## config.mk

```make
export PLATFORM = ihp-sg13g2
export DESIGN_NAME = game_referee
export DESIGN_NICKNAME = d
export VERILOG_FILES = /design/src/rtl/game_pkg.sv /design/src/rtl/game_referee_line_detect.sv /design/src/rtl/game_referee.sv
export SDC_FILE = /design/constraint.sdc
export NUM_CORES = 1
export LEC_CHECK = 0
export BUFFER_PORTS_ARGS = -buffer_cell sg13g2_buf_2
export CORE_MARGIN = 24
export CORE_UTILIZATION = 55
export CTS_BUF_LIST = sg13g2_buf_8
export DETAILED_ROUTE_END_ITERATION = 10
export PLACE_DENSITY = 0.79
export SYNTH_ARGS = -nofsm -noshare
export SYNTH_HDL_FRONTEND = slang
export SYNTH_SLANG_ARGS = --single-unit
```

## constraint.sdc

```tcl
create_clock -name clock -period 4.2 [get_ports clock]
set_input_delay 0.84 -clock clock [delete_from_list [all_inputs] [get_ports clock]]
set_output_delay 0.84 -clock clock [all_outputs]
set_load 0.02 [all_outputs]
```

## src/rtl/game_pkg.sv

```systemverilog
// game_pkg: shared states, results, line masks and square decoding for the referee
package game_pkg;
  typedef enum logic [2:0] {WAIT_HUMAN, H_CHECK, ISSUE, C_CHECK, DONE} state_t;
  typedef enum logic [2:0] {NONE, HUMAN_WIN, COMP_WIN, DRAW, FAULT} result_t;
  localparam logic [3:0] NO_MOVE = 4'hF;
  localparam logic [8:0] FULL = 9'h1FF;
  localparam logic [8:0] LINES [8] = '{9'h007, 9'h038, 9'h1C0, 9'h049, 9'h092, 9'h124, 9'h111, 9'h054};
  function automatic logic [8:0] square_to_onehot(input logic [3:0] s);
    return (s >= 4'd1 && s <= 4'd9) ? 9'd1 << (s - 4'd1) : 9'd0;
  endfunction
endpackage

```

## src/rtl/game_referee_line_detect.sv

```systemverilog
// line_detect: flags a board that holds any complete row, column or diagonal
module line_detect
  import game_pkg::*;
(
  input  logic [8:0] board,
  output logic       line
);
  always_comb begin
    line = 1'b0;
    for (int i = 0; i < 8; i++) line = line | ((board & LINES[i]) == LINES[i]);
  end
endmodule

```

## src/rtl/game_referee.sv

```systemverilog
// game_referee: turn sequencer between human move entry and the computer strategy FSM
module game_referee
  import game_pkg::*;
#(
  parameter int RESP_LATENCY = 1
) (
  input  logic       clock,
  input  logic       reset,
  input  logic [3:0] move_in,
  input  logic       move_valid,
  output logic       move_ready,
  output logic       illegal,
  output logic [3:0] hMove,
  input  logic [3:0] cMove,
  input  logic       win,
  output logic [8:0] human_board,
  output logic [8:0] comp_board,
  output logic [3:0] move_count,
  output logic       game_over,
  output result_t    result
);
  state_t state, state_n;
  result_t result_n;
  logic [8:0] hb_n, cb_n, occ, h_oh, c_oh;
  logic [3:0] move_reg, move_reg_n, c_reg, c_reg_n;
  logic [2:0] cnt, cnt_n;
  logic w_reg, w_reg_n, illegal_n, h_line, c_line;
  assign occ = human_board | comp_board;
  assign h_oh = square_to_onehot(move_in);
  assign c_oh = square_to_onehot(c_reg);
  assign move_ready = state == WAIT_HUMAN;
  assign game_over = state == DONE;
  assign hMove = state == ISSUE ? move_reg : NO_MOVE;
  assign move_count = 4'($countones(occ));
  // the comp detector sees the board as it would be after the pending reply
  line_detect u_hline (.board(human_board), .line(h_line));
  line_detect u_cline (.board(comp_board | c_oh), .line(c_line));
  always_ff @(posedge clock or posedge reset) begin
    if (reset) begin
      state <= WAIT_HUMAN;
      human_board <= '0;
      comp_board <= '0;
      move_reg <= '0;
      c_reg <= '0;
      w_reg <= 1'b0;
      cnt <= '0;
      illegal <= 1'b0;
      result <= NONE;
    end else begin
      state <= state_n;
      human_board <= hb_n;
      comp_board <= cb_n;
      move_reg <= move_reg_n;
      c_reg <= c_reg_n;
      w_reg <= w_reg_n;
      cnt <= cnt_n;
      illegal <= illegal_n;
      result <= result_n;
    end
  end
  always_comb begin
    state_n = state;
    hb_n = human_board;
    cb_n = comp_board;
    move_reg_n = move_reg;
    c_reg_n = c_reg;
    w_reg_n = w_reg;
    cnt_n = cnt;
    illegal_n = 1'b0;
    result_n = result;
    case (state)
      WAIT_HUMAN: begin
        cnt_n = '0;
        if (move_valid) begin
          if (h_oh == 9'd0 || (h_oh & occ) != 9'd0) illegal_n = 1'b1;
          else begin
            hb_n = human_board | h_oh;
            move_reg_n = move_in;
            state_n = H_CHECK;
          end
        end
      end
      H_CHECK: begin
        state_n = (h_line || occ == FULL) ? DONE : ISSUE;
        result_n = h_line ? HUMAN_WIN : occ == FULL ? DRAW : result;
      end
      ISSUE: begin
        if (cnt == 3'(RESP_LATENCY - 1)) begin
          c_reg_n = cMove;
          w_reg_n = win;
          state_n = C_CHECK;
        end else cnt_n = cnt + 3'd1;
      end
      C_CHECK: begin
        if (c_oh == 9'd0 || (c_oh & occ) != 9'd0) begin
          state_n = DONE;
          result_n = FAULT;
        end else begin
          cb_n = comp_board | c_oh;
          state_n = (w_reg || c_line || (occ | c_oh) == FULL) ? DONE : WAIT_HUMAN;
          result_n = (w_reg || c_line) ? COMP_WIN : (occ | c_oh) == FULL ? DRAW : result;
        end
      end
      DONE: state_n = DONE;
      default: state_n = WAIT_HUMAN;
    endcase
  end
endmodule

```

==> summary.md, run 1 <==
| Metric | Value |
|---|---|
| Diode count | `0` |
| Number of gates resized after CTS | `0` |
| Pint | `between 1 and 1.5 mW` |
| Lkg Pwr | `about 200 nW` |
| Largest family of logic cells by synthesized area | `simple AND/OR/NAND/NOR gates` |
| Avg Cell Area, Syn | `about 14 µm²` |
| Die Ht | `139 µm` |
| Worst path max stage delay | `0.28 ns` |
| Number of port buffers | `43` |
| Final number of hold-violating endpoints | `0` |
| Pin count of the biggest net entering global routing | `9` |
| Gate power share | `a little under half` |
| Most frequent CP cell | `xnor2_1` |
| Seq/Total Area, Yosys | `39.7%` |
| Mux contribution to synthesized area | `5.28%` |
| Count leader, synth | `dfrbpq_1` |
| Max-fanout violation count | `0` |
| Final Slew Violations | `0` |
| Critical path capture point type | `primary output` |
| Total GRT Usage | `7.12%` |
| Simple-Gate Fraction of Synth Area | `27.7%` |
| Top cells by count, synth | `dfrbpq_1, nor2_1, o21ai_1` |
| Yosys top cell by area | `dfrbpq_1` |
| Register area | `between 1500 and 2000 µm²` |
| Wire length on Metal4 | `426 µm` |
| Yosys reg bits | `37` |
| Hold Path Class | `reg2reg` |
| Fin crit share | `62.4%` |
| Die area | `roughly 19,000 µm²` |
| Max cap viols | `0` |
| Multi-input logic area | `approximately 2600 µm²` |
| Max IR drop VDD | `slightly below 2 mV` |
| Final net count | `roughly 390` |
| Slowest cell on the critical path | `xnor2_1` |
| CTS Hold Bufs | `0` |
| Area post-placement | `approximately 5000 µm²` |
| Area grow syn2layout | `13.5%` |
| Synth area leaders | `dfrbpq_1, a21o_1, o21ai_1` |
| FILL cells | `417` |
| DIE WIDTH | `139 µm` |
| Reg2Reg Depth | `8` |
| Worst Path Buf+Inv | `1` |
| Post-route DRC | `0` |
| Core area | `7890 µm²` |
| Worst path required time | `3.36 ns` |
| Cell Pwr Density | `approximately 340 nW/µm²` |
| Hold WS | `0.279 ns` |
| Final Setup Violations | `0` |
| Reg2Reg Launch Point | `c_reg[2]$_DFFE_PP0P_` |
| Metal3 WL | `4470 µm` |
| Via count | `~2.5k` |
| WL Metal2 | `4980 µm` |
| CP Launch Type | `register` |
| Crit Path Class | `reg2out` |
| Reg2Reg Capture Point | `comp_board[6]$_DFFE_PP0P_` |
| Critical Path Source | `human_board[3]$_DFFE_PP0P_` |
| Post CTS Setup Buffer Count | `0` |
| Place WS | `1.78 ns` |
| Post-Syn Area | `4570 µm²` |
| Drt total wl | `9900 µm` |
| Most used DFF post-synth | `dfrbpq_1` |
| Largest regs | `comp_board (9), human_board (9)` |
| RSZ-0062 raised after global routing | `no` |
| Final instance area | `5180 µm²` |
| Post-synthesis cell count | `316` |
| Sw Share | `36.5%` |
| Worst path top cell family by delay | `XOR/XNOR gates` |
| Max_slew headroom | `86.1%` |
| Critical path endpoint | `move_count[1]` |
| Net Sw Power | `0.651 mW` |
| Vias in the first global route | `2,447` |
| Detailed placement HPWL | `7670 µm` |
| Initial core utilization | `57.9%` |
| Row cnt | `23` |
| Clk root buf | `buf_8` |
| Routed length per placed instance | `26.5 µm` |
| Share of cells above drive strength 1 | `16.6%` |
| Power share of the sequential group | `38.7%` |
| Total power | `1.79 mW` |
| Cell variety after synth | `30` |
| Final WS setup | `1.58 ns` |
| CP Data Arrival Time | `roughly 1.8 ns` |
| Compound-gate portion of the synthesized area | `19.7%` |
| CTS clock-pin slew for the worst setup and hold paths | `0.03 ns` |
| Clk buf depth | `2` |
| H-Tree Depth | `3` |
| Routability cong. | `0.511` |
| Clk pwr share | `around 14%` |
| TNS Setup | `0 ns` |
| Worst-path cell chain | `nor2_2 > xnor2_1 > xnor2_1 > xor2_1 > xnor2_1 > a21oi_1 > xnor2_1 > xnor2_1 > buf_2` |
| Finished Layout Cells | `374` |
| CTS tree | `done` |
| First-pass GRT wire length | `15,600 µm` |
| Syn_nets | `~330` |
| Status | `completed` |
| Fin crit period | `2.62 ns` |
| CTS buffer count | `9` |
| Final core occ | `about two thirds` |
| IO Count | `44` |
| Crit path depth | `9` |
| Yosys top cell area share | `39.7%` |
| GR Overflow Total | `0` |
| Sink Count | `37` |
| Worst Skew | `0.00559 ns` |
| Via-to-Cell Ratio | `roughly 6.6` |
| Tapcell count | `0` |
| Max Clock Freq | `381 MHz` |
| Synth Warn # | `1` |
| Initial DRC count | `~200` |
| Drt pass-1 iters | `4` |
| Max FO, Critical Path | `7` |
| Clock Latency Late Sink | `0.17 ns` |
| Measured slew at the worst slew-check pin | `0.350 ns` |
| Initial antenna violation count | `0` |
| Final ANT Viol Nets | `0` |
| Xor and xnor area share after synthesis | `3.18%` |
| Cells after DPL | `362` |
| Worst reg2reg setup slack | `around 2.5 ns` |
## final cells by class
cell class              count  area share [%]
flip-flops and latches     37            35.0
repair buffers             58            9.63
multi-input cells         250            49.2
clock buffers               9            4.10
clock inverters             3           0.315
inverters                  17            1.79
## worst min-delay path, stage by stage, from the launching register on
cell      delay, ns
dfrbpq_1       0.17
nand2_1        0.04
o21ai_1        0.04
## kinds of logic (layout without fill, tap and decap cells)
kind of cell	Yosys count	in the layout
simple gates	142	142
flops	37	37
compound gates	85	85
mux	13	13
buf+inv	29	87
xor+xnor	10	10
## metal layers
| metal | up-vias | GRT usage, % | share of wire [%] |
|---|---|---|---|
| Metal1 | 1251 | - | - |
| Metal2 | 1125 | 18.1 | 50 |
| Metal3 | 95 | 11.0 | 45 |
| Metal4 | 3 | 0.142 | 4.3 |
| Metal5 | - | 0 | 0.22 |
## power by group through the flow
| stage | combinational [mW] | clock [mW] | sequential (mW) |
|---|---|---|---|
| floorplan | 0.598 | 0 | 0.691 |
| global placement | 0.819 | 0 | 0.689 |
| detailed placement | 0.835 | 0 | 0.693 |
| CTS | 0.839 | 0.263 | 0.690 |
| global route | 0.918 | 0.281 | 0.703 |
| finish | 0.838 | 0.256 | 0.692 |
## placed cells by master, fill, tap and decap left out, types with 2 or more instances in the layout
| cell type | n |
|---|---|
| a21o_1 | 20 |
| a21oi_1 | 20 |
| a221oi_1 | 6 |
| a22oi_1 | 12 |
| and2_1 | 9 |
| and3_1 | 3 |
| and4_1 | 3 |
| buf_1 | 15 |
| buf_2 | 43 |
| buf_8 | 9 |
| dfrbpq_1 | 37 |
| inv_1 | 20 |
| mux2_1 | 10 |
| mux2_2 | 3 |
| nand2_1 | 19 |
| nand2b_1 | 15 |
| nand3_1 | 10 |
| nand3b_1 | 3 |
| nand4_1 | 2 |
| nor2_1 | 30 |
| nor2_2 | 5 |
| nor2b_1 | 8 |
| nor3_1 | 17 |
| o21ai_1 | 27 |
| or2_1 | 13 |
| or2_2 | 2 |
| or4_1 | 2 |
| xnor2_1 | 9 |
## worst min-delay path by stage
stage	start	to	slack, ns	cells after the start
2_1_floorplan	move_reg[0]$_DFFE_PP0P_	move_reg[0]$_DFFE_PP0P_	0.26	2
3_3_place_gp	move_reg[2]$_DFFE_PP0P_	move_reg[2]$_DFFE_PP0P_	0.27	2
3_5_place_dp	result[0]$_DFFE_PP0P_	result[0]$_DFFE_PP0P_	0.28	2
4_1_cts	move_reg[0]$_DFFE_PP0P_	move_reg[0]$_DFFE_PP0P_	0.28	2
5_1_grt	move_reg[0]$_DFFE_PP0P_	move_reg[0]$_DFFE_PP0P_	0.30	2
6_report	move_reg[0]$_DFFE_PP0P_	move_reg[0]$_DFFE_PP0P_	0.28	2
(Power assumes the default switching activity.)
==> inputs of run 2 (changes only) <==
==> constraint.sdc (replaced) <==
create_clock -name clock -period 2.7 [get_ports clock]
set_input_delay 0.54 -clock clock [delete_from_list [all_inputs] [get_ports clock]]
set_output_delay 0.54 -clock clock [all_outputs]
set_load 0.02 [all_outputs]
==> run 2 against run 1 <==
  * Via count up 0.61%
  * Sequential cell count unchanged
  * Cell count up 0.27%
  * Critical path type unchanged
  * Highest routed layer unchanged
==> summary.md, run 2 (synthesis gave the netlist of run 1 again) <==
| Metric | Value |
|---|---|
| FILL cells | `424 (+1.7%)` |
| Drt total wl | `10,000 µm (+1.4%)` |
| Initial antenna violation count | `0 (unchanged)` |
| CTS Hold Bufs | `0 (unchanged)` |
| Initial DRC count | `190 (-3.1%)` |
| CP Launch Type | `register` |
| Reg2Reg Capture Point | `comp_board[6]$_DFFE_PP0P_` |
| Max Clock Freq | `between 400 and 500 MHz` |
| Total GRT Usage | `7.18% (+0.057 points)` |
| IO Count | `44 (unchanged)` |
| Worst path required time | `2.16 ns (-1.20 ns)` |
| Worst reg2reg setup slack | `0.90 ns (-1.56 ns)` |
| Max-fanout violation count | `0 (unchanged)` |
| Number of gates resized after CTS | `0 (unchanged)` |
| Crit Path Class | `reg2out` |
| HP Start | `move_reg[0]$_DFFE_PP0P_` |
| Sink Count | `37 (unchanged)` |
| Final net count | `386 (+0.26%)` |
| Reg2Reg Launch Point | `c_reg[2]$_DFFE_PP0P_` |
| Die area | `19,400 µm² (unchanged)` |
| Worst path max stage delay | `0.30 ns (+0.02 ns)` |
| CTS clock-pin slew for the worst setup and hold paths | `0.03 ns (about the same)` |
| Worst Skew | `0.00339 ns (-0.00220 ns)` |
| Clk buf depth | `2 (unchanged)` |
| DIE WIDTH | `139 µm (unchanged)` |
| CP Data Arrival Time | `1.77 ns (about the same)` |
| RSZ-0062 raised after global routing | `no` |
| CTS buffer count | `9 (unchanged)` |
| Hold EP | `move_reg[0]$_DFFE_PP0P_` |
| Commonest cells after routing, fill and taps aside | `buf_2, dfrbpq_1, nor2_1` |
| GR Overflow Total | `0 (unchanged)` |
| Post-route DRC | `0 (unchanged)` |
| Commonest non-fill, non-tap cell in the layout | `buf_2` |
| Via-to-Cell Ratio | `6.64 (+0.34%)` |
| Via count | `2,489 (+0.61%)` |
| Total power | `2.77 mW (+55%)` |
| Clk root buf | `buf_8` |
| Wire length on Metal4 | `493 µm (+16%)` |
| Die Ht | `139 µm (unchanged)` |
| Post CTS Setup Buffer Count | `0 (unchanged)` |
| Routed length per placed instance | `26.8 µm (+1.1%)` |
| Pin count of the biggest net entering global routing | `9 (unchanged)` |
| Fin crit period | `2.31 ns` |
| Largest regs | `comp_board (9), human_board (9)` |
| Share of cells above drive strength 1 | `16.5% (-0.044 points)` |
| Status | `completed` |
| Most frequent CP cell | `xnor2_1` |
| Final Setup Violations | `0 (unchanged)` |
| Clock Latency Late Sink | `0.17 ns (about the same)` |
| Final number of hold-violating endpoints | `0 (unchanged)` |
| Cell Pwr Density | `534 nW/µm² (+55%)` |
| Routability cong. | `0.513 (+0.43%)` |
| Max IR drop VDD | `5.80 mV (+190%)` |
| Min-Delay Path Depth | `2 (unchanged)` |
| Reg2Reg Depth | `8 (unchanged)` |
| Row cnt | `23 (unchanged)` |
| Core area | `7890 µm² (unchanged)` |
| Area grow syn2layout | `13.7%` |
| Slowest cell on the critical path | `xnor2_1` |
| Diode count | `0 (unchanged)` |
| Measured slew at the worst slew-check pin | `0.354 ns (+0.00427 ns)` |
| Max cap viols | `0 (unchanged)` |
| Hold Path Class | `reg2reg` |
| TNS Setup | `0 ns (unchanged)` |
| Fin crit share | `85.7%` |
| CTS tree | `done` |
| First-pass GRT wire length | `15,800 µm (+1.2%)` |
| Max FO, Critical Path | `7 (unchanged)` |
| WL Metal2 | `5120 µm (+2.8%)` |
| Lkg Pwr | `195 nW (-1.3%)` |
| Initial core utilization | `57.9% (unchanged)` |
| Tapcell count | `0 (unchanged)` |
| H-Tree Depth | `3 (unchanged)` |
| Worst-path cell chain | `nor2_2 > xnor2_1 > xnor2_1 > mux2_2 > a22oi_1 > nand2_1 > and3_1 > nor3_1 > buf_2` |
| Final Slew Violations | `0 (unchanged)` |
| Drt pass-1 iters | `5 (+1)` |
| Number of port buffers | `43 (unchanged)` |
| Vias in the first global route | `2,399 (-2.0%)` |
| Metal3 WL | `4370 µm (-2.2%)` |
| Critical path capture point type | `primary output` |
| Detailed placement HPWL | `7930 µm (+3.4%)` |
| Final ANT Viol Nets | `0 (unchanged)` |
| Max_slew headroom | `85.9% (-0.17 points)` |
[run 2: routing by layer]
layer | GRT usage, % | part of all wire [%]
Metal3 | 11.0 | 44
Metal4 | 0.190 | 4.9
Metal2 | 18.4 | 51
Metal5 | 0.0184 | 0.51
[run 2: worst max path at each step]
stage	from	endpoint	slack, ns	depth (start not counted)
after floorplan	comp_board[3]$_DFFE_PP0P_	move_count[2]	0.63	8
after global placement	comp_board[3]$_DFFE_PP0P_	move_count[1]	0.67	9
after detailed placement	comp_board[3]$_DFFE_PP0P_	move_count[2]	0.59	9
after CTS	comp_board[3]$_DFFE_PP0P_	move_count[1]	0.39	9
after global routing	comp_board[3]$_DFFE_PP0P_	move_count[2]	0.26	9
final	human_board[3]$_DFFE_PP0P_	move_count[2]	0.39	9
[run 2: area by class of cell]
type	count	area (µm²)	share of cell area, %
sequential	37	1810	34.9
multi-input combinational	250	2550	49.1
clock inverter	3	16.3	0.315
timing repair buffer	59	506	9.75
inverter	17	92.5	1.78
clock buffer	9	212	4.09
[run 2: stage by stage]
stage	cells	hold WS, ns	instance area, µm²	setup WS [ns]	util, %
floorplan	316	0.261	4570	0.628	-
global placement	363	0.273	4960	0.667	62.9
finish	375	0.287	5190	0.386	65.8
detailed placement	363	0.283	4960	0.588	62.9
global route	375	0.304	5190	0.260	65.8
CTS	375	0.289	5190	0.395	65.8
[run 2: report_power, final]
| part | switching, mW | internal (mW) |
|---|---|---|
| sequential | 0.119 | 0.955 |
| combinational | 0.739 | 0.561 |
| clock | 0.149 | 0.248 |
[run 2: worst max-delay path, delay by kind of cell (launching register included)]
family,cells,cell delay [ns]
flops,1,0.23
simple gates,4,0.45
buf+inv,1,0.13
xor+xnor,2,0.43
compound gates,1,0.09
mux,1,0.27
==> inputs of run 3 (changes only) <==
--- a/config.mk
+++ b/config.mk
@@ -5,12 +5,14 @@
 export SDC_FILE = /design/constraint.sdc
 export NUM_CORES = 1
 export LEC_CHECK = 0
+export ABC_CLOCK_PERIOD_IN_PS = 2700
 export BUFFER_PORTS_ARGS = -buffer_cell sg13g2_buf_2
 export CORE_MARGIN = 24
 export CORE_UTILIZATION = 55
 export CTS_BUF_LIST = sg13g2_buf_8
 export DETAILED_ROUTE_END_ITERATION = 10
 export PLACE_DENSITY = 0.79
+export REMOVE_ABC_BUFFERS = 1
 export SYNTH_ARGS = -nofsm -noshare
 export SYNTH_HDL_FRONTEND = slang
 export SYNTH_SLANG_ARGS = --single-unit
==> run 3 against run 2 <==
  * Via count is essentially flat
  * Sequential cell count unchanged
  * Worst setup slack improved by 0.0083 ns
  * Core utilization fell by 0.092 points
  * First-iteration DRC count decreased by 3.7%
  * Worst hold slack better by 0.0069 ns
  * Sequential power barely moved
  * Clock power about the same
  * Non-clock buffer count shrank 1
  * Cell count is 0.27% lower
  * Register-to-register slack is essentially flat
  * Sequential share of layout area is essentially flat
  * Critical endpoint is now move_count[1]
==> summary.md, run 3 (synthesis gave the netlist of run 1 again) <==
| Metric | Value |
|---|---|
| Status | `completed` |
| Metal3 WL | `4590 µm (+4.8%)` |
| Max Clock Freq | `434 MHz (+0.36%)` |
| Critical Path Source | `comp_board[3]$_DFFE_PP0P_` |
| Max-fanout violation count | `0 (unchanged)` |
| Drt total wl | `9960 µm (-0.76%)` |
| Net Sw Power | `1.01 mW (+0.79%)` |
| Worst path required time | `2.16 ns (about the same)` |
| Routability cong. | `0.512 (-0.27%)` |
| Critical path capture point type | `primary output` |
| Crit Path Class | `reg2out` |
| Post CTS Setup Buffer Count | `0 (unchanged)` |
| Area grow syn2layout | `13.5%` |
| Final net count | `385 (-0.26%)` |
| Fin crit period | `2.31 ns (-0.00831 ns)` |
| First-pass GRT wire length | `15,500 µm (-2.2%)` |
| Reg2Reg Depth | `8 (unchanged)` |
| Fin crit share | `85.4% (-0.31 points)` |
| Initial DRC count | `183 (-3.7%)` |
| Via-to-Cell Ratio | `6.66 (+0.35%)` |
| FILL cells | `419 (-1.2%)` |
| Critical path endpoint | `move_count[1]` |
| Clk root buf | `buf_8` |
| Initial core utilization | `57.9% (unchanged)` |
| Pin count of the biggest net entering global routing | `9 (unchanged)` |
| IO Count | `44 (unchanged)` |
| Hold Path Class | `reg2reg` |
| Number of gates resized after CTS | `0 (unchanged)` |
| Vias in the first global route | `2,462 (+2.6%)` |
| Final Slew Violations | `0 (unchanged)` |
| DIE WIDTH | `139 µm (unchanged)` |
| Power share of the sequential group | `38.8% (about the same)` |
| Tapcell count | `0 (unchanged)` |
| CTS tree | `done` |
| Post-route DRC | `0 (unchanged)` |
| Row cnt | `23 (unchanged)` |
| CTS buffer count | `9 (unchanged)` |
| Final number of hold-violating endpoints | `0 (unchanged)` |
| GR Overflow Total | `0 (unchanged)` |
| Diode count | `0 (unchanged)` |
| Worst Skew | `0.00329 ns (-0.000101 ns)` |
| Worst reg2reg setup slack | `0.91 ns (about the same)` |
| Final instance area | `5180 µm² (-0.14%)` |
| Measured slew at the worst slew-check pin | `0.395 ns (+0.0411 ns)` |
| Final Setup Violations | `0 (unchanged)` |
| CP Data Arrival Time | `1.77 ns (about the same)` |
| Wire length on Metal4 | `464 µm (-5.9%)` |
| Commonest cells after routing, fill and taps aside | `buf_2, dfrbpq_1, nor2_1` |
| Final ANT Viol Nets | `0 (unchanged)` |
| Area post-placement | `4960 µm² (-0.15%)` |
| H-Tree Depth | `3 (unchanged)` |
| Worst path max stage delay | `0.28 ns (-0.02 ns)` |
| Slowest cell on the critical path | `xnor2_1` |
| Cell Pwr Density | `536 nW/µm² (+0.41%)` |
| Sink Count | `37 (unchanged)` |
| Share of cells above drive strength 1 | `16.6% (+0.044 points)` |
| RSZ-0062 raised after global routing | `no` |
| Max FO, Critical Path | `7 (unchanged)` |
| Commonest non-fill, non-tap cell in the layout | `buf_2` |
| Clock Latency Late Sink | `0.17 ns (about the same)` |
| Max cap viols | `0 (unchanged)` |
| Max_slew headroom | `84.2% (-1.6 points)` |
| CTS Hold Bufs | `0 (unchanged)` |
| WL Metal2 | `4910 µm (-4.0%)` |
| Clk pwr share | `14.2% (about the same)` |
| Lkg Pwr | `196 nW (+0.55%)` |
| Reg2Reg Capture Point | `comp_board[2]$_DFFE_PP0P_` |
| Drt pass-1 iters | `4 (-1)` |
| Worst Path Buf+Inv | `1 (unchanged)` |
| Number of port buffers | `43 (unchanged)` |
| CP Launch Type | `register` |
| Max IR drop VDD | `6.34 mV (+9.3%)` |
| CTS clock-pin slew for the worst setup and hold paths | `0.03 ns (about the same)` |
| Final core occ | `65.7% (-0.092 points)` |
| Die Ht | `139 µm (unchanged)` |
| Total power | `2.78 mW (+0.27%)` |
| Sw Share | `36.5% (+0.19 points)` |
| Initial antenna violation count | `0 (unchanged)` |
| Largest regs | `comp_board (9), human_board (9)` |
| Via count | `2,491 (+0.080%)` |
| Worst path top cell family by delay | `XOR/XNOR gates` |
| Core area | `7890 µm² (unchanged)` |
| Pint | `1.76 mW (about the same)` |
| Detailed placement HPWL | `7840 µm (-1.1%)` |
| Routed length per placed instance | `26.6 µm (-0.49%)` |
| Total GRT Usage | `6.99% (-0.19 points)` |
| Gate power share | `46.9% (about the same)` |
| Hold WS | `0.294 ns (+0.00688 ns)` |
| TNS Setup | `0 ns (unchanged)` |
| Reg2Reg Launch Point | `c_reg[2]$_DFFE_PP0P_` |
| Crit path depth | `9 (unchanged)` |
| Clk buf depth | `2 (unchanged)` |
| Die area | `19,400 µm² (unchanged)` |
| Worst-path cell chain | `nor2_2 > xnor2_1 > xnor2_1 > xor2_1 > xnor2_1 > a21oi_1 > xnor2_1 > xnor2_1 > buf_2` |
| Most frequent CP cell | `xnor2_1` |
run 3: cell types whose count changed in the layout (fill, tap and decap cells not counted):
cell   before  now
buf_1      16   15
run 3: layer usage:
| metal | track usage [%] | vias up | share of wire [%] |
|---|---|---|---|
| Metal5 | 0 | - | 0 |
| Metal4 | 0.261 | 0 | 4.7 |
| Metal3 | 11.3 | 89 | 46 |
| Metal2 | 17.1 | 1150 | 49 |
| Metal1 | - | 1252 | - |
run 3: power groups by stage:
stage          registers (mW)  logic [mW]  clock network, mW
2_1_floorplan            1.11       0.859                  0
3_3_place_gp             1.08        1.28                  0
3_5_place_dp             1.08        1.30                  0
4_1_cts                  1.08        1.31              0.406
5_1_grt                  1.10        1.43              0.428
6_report                 1.08        1.30              0.396
run 3: worst min-delay path by stage:
stage | startpoint | to | slack, ns | cells past startpoint
6_report | result[0]$_DFFE_PP0P_ | result[0]$_DFFE_PP0P_ | 0.29 | 2
5_1_grt | result[0]$_DFFE_PP0P_ | result[0]$_DFFE_PP0P_ | 0.32 | 2
4_1_cts | result[0]$_DFFE_PP0P_ | result[0]$_DFFE_PP0P_ | 0.30 | 2
3_5_place_dp | result[0]$_DFFE_PP0P_ | result[0]$_DFFE_PP0P_ | 0.29 | 2
3_3_place_gp | move_reg[2]$_DFFE_PP0P_ | move_reg[2]$_DFFE_PP0P_ | 0.27 | 2
2_1_floorplan | move_reg[0]$_DFFE_PP0P_ | move_reg[0]$_DFFE_PP0P_ | 0.26 | 2
run 3: area by class of cell:
class                   count  area [µm²]  area share [%]
clock buffers               9         212            4.10
multi-input cells         250        2550            49.2
repair buffers             58         499            9.63
inverters                  17        92.5            1.79
clock inverters             3        16.3           0.315
flip-flops and latches     37        1810            35.0
run 3: through the flow:
| stage | setup slack (ns) | std cells |
|---|---|---|
| CTS | 0.397 | 374 |
| floorplan | 0.628 | 304 |
| global route | 0.246 | 374 |
| finish | 0.394 | 374 |
| detailed placement | 0.591 | 362 |
| global placement | 0.678 | 362 |
run 3: worst min-delay path: cells and delay by family, from the launching register on:
family                 cells  cell delay, ns
AO/OA/AOI/OAI              1            0.05
buffers and inverters      1            0.03
flip-flops                 1            0.17
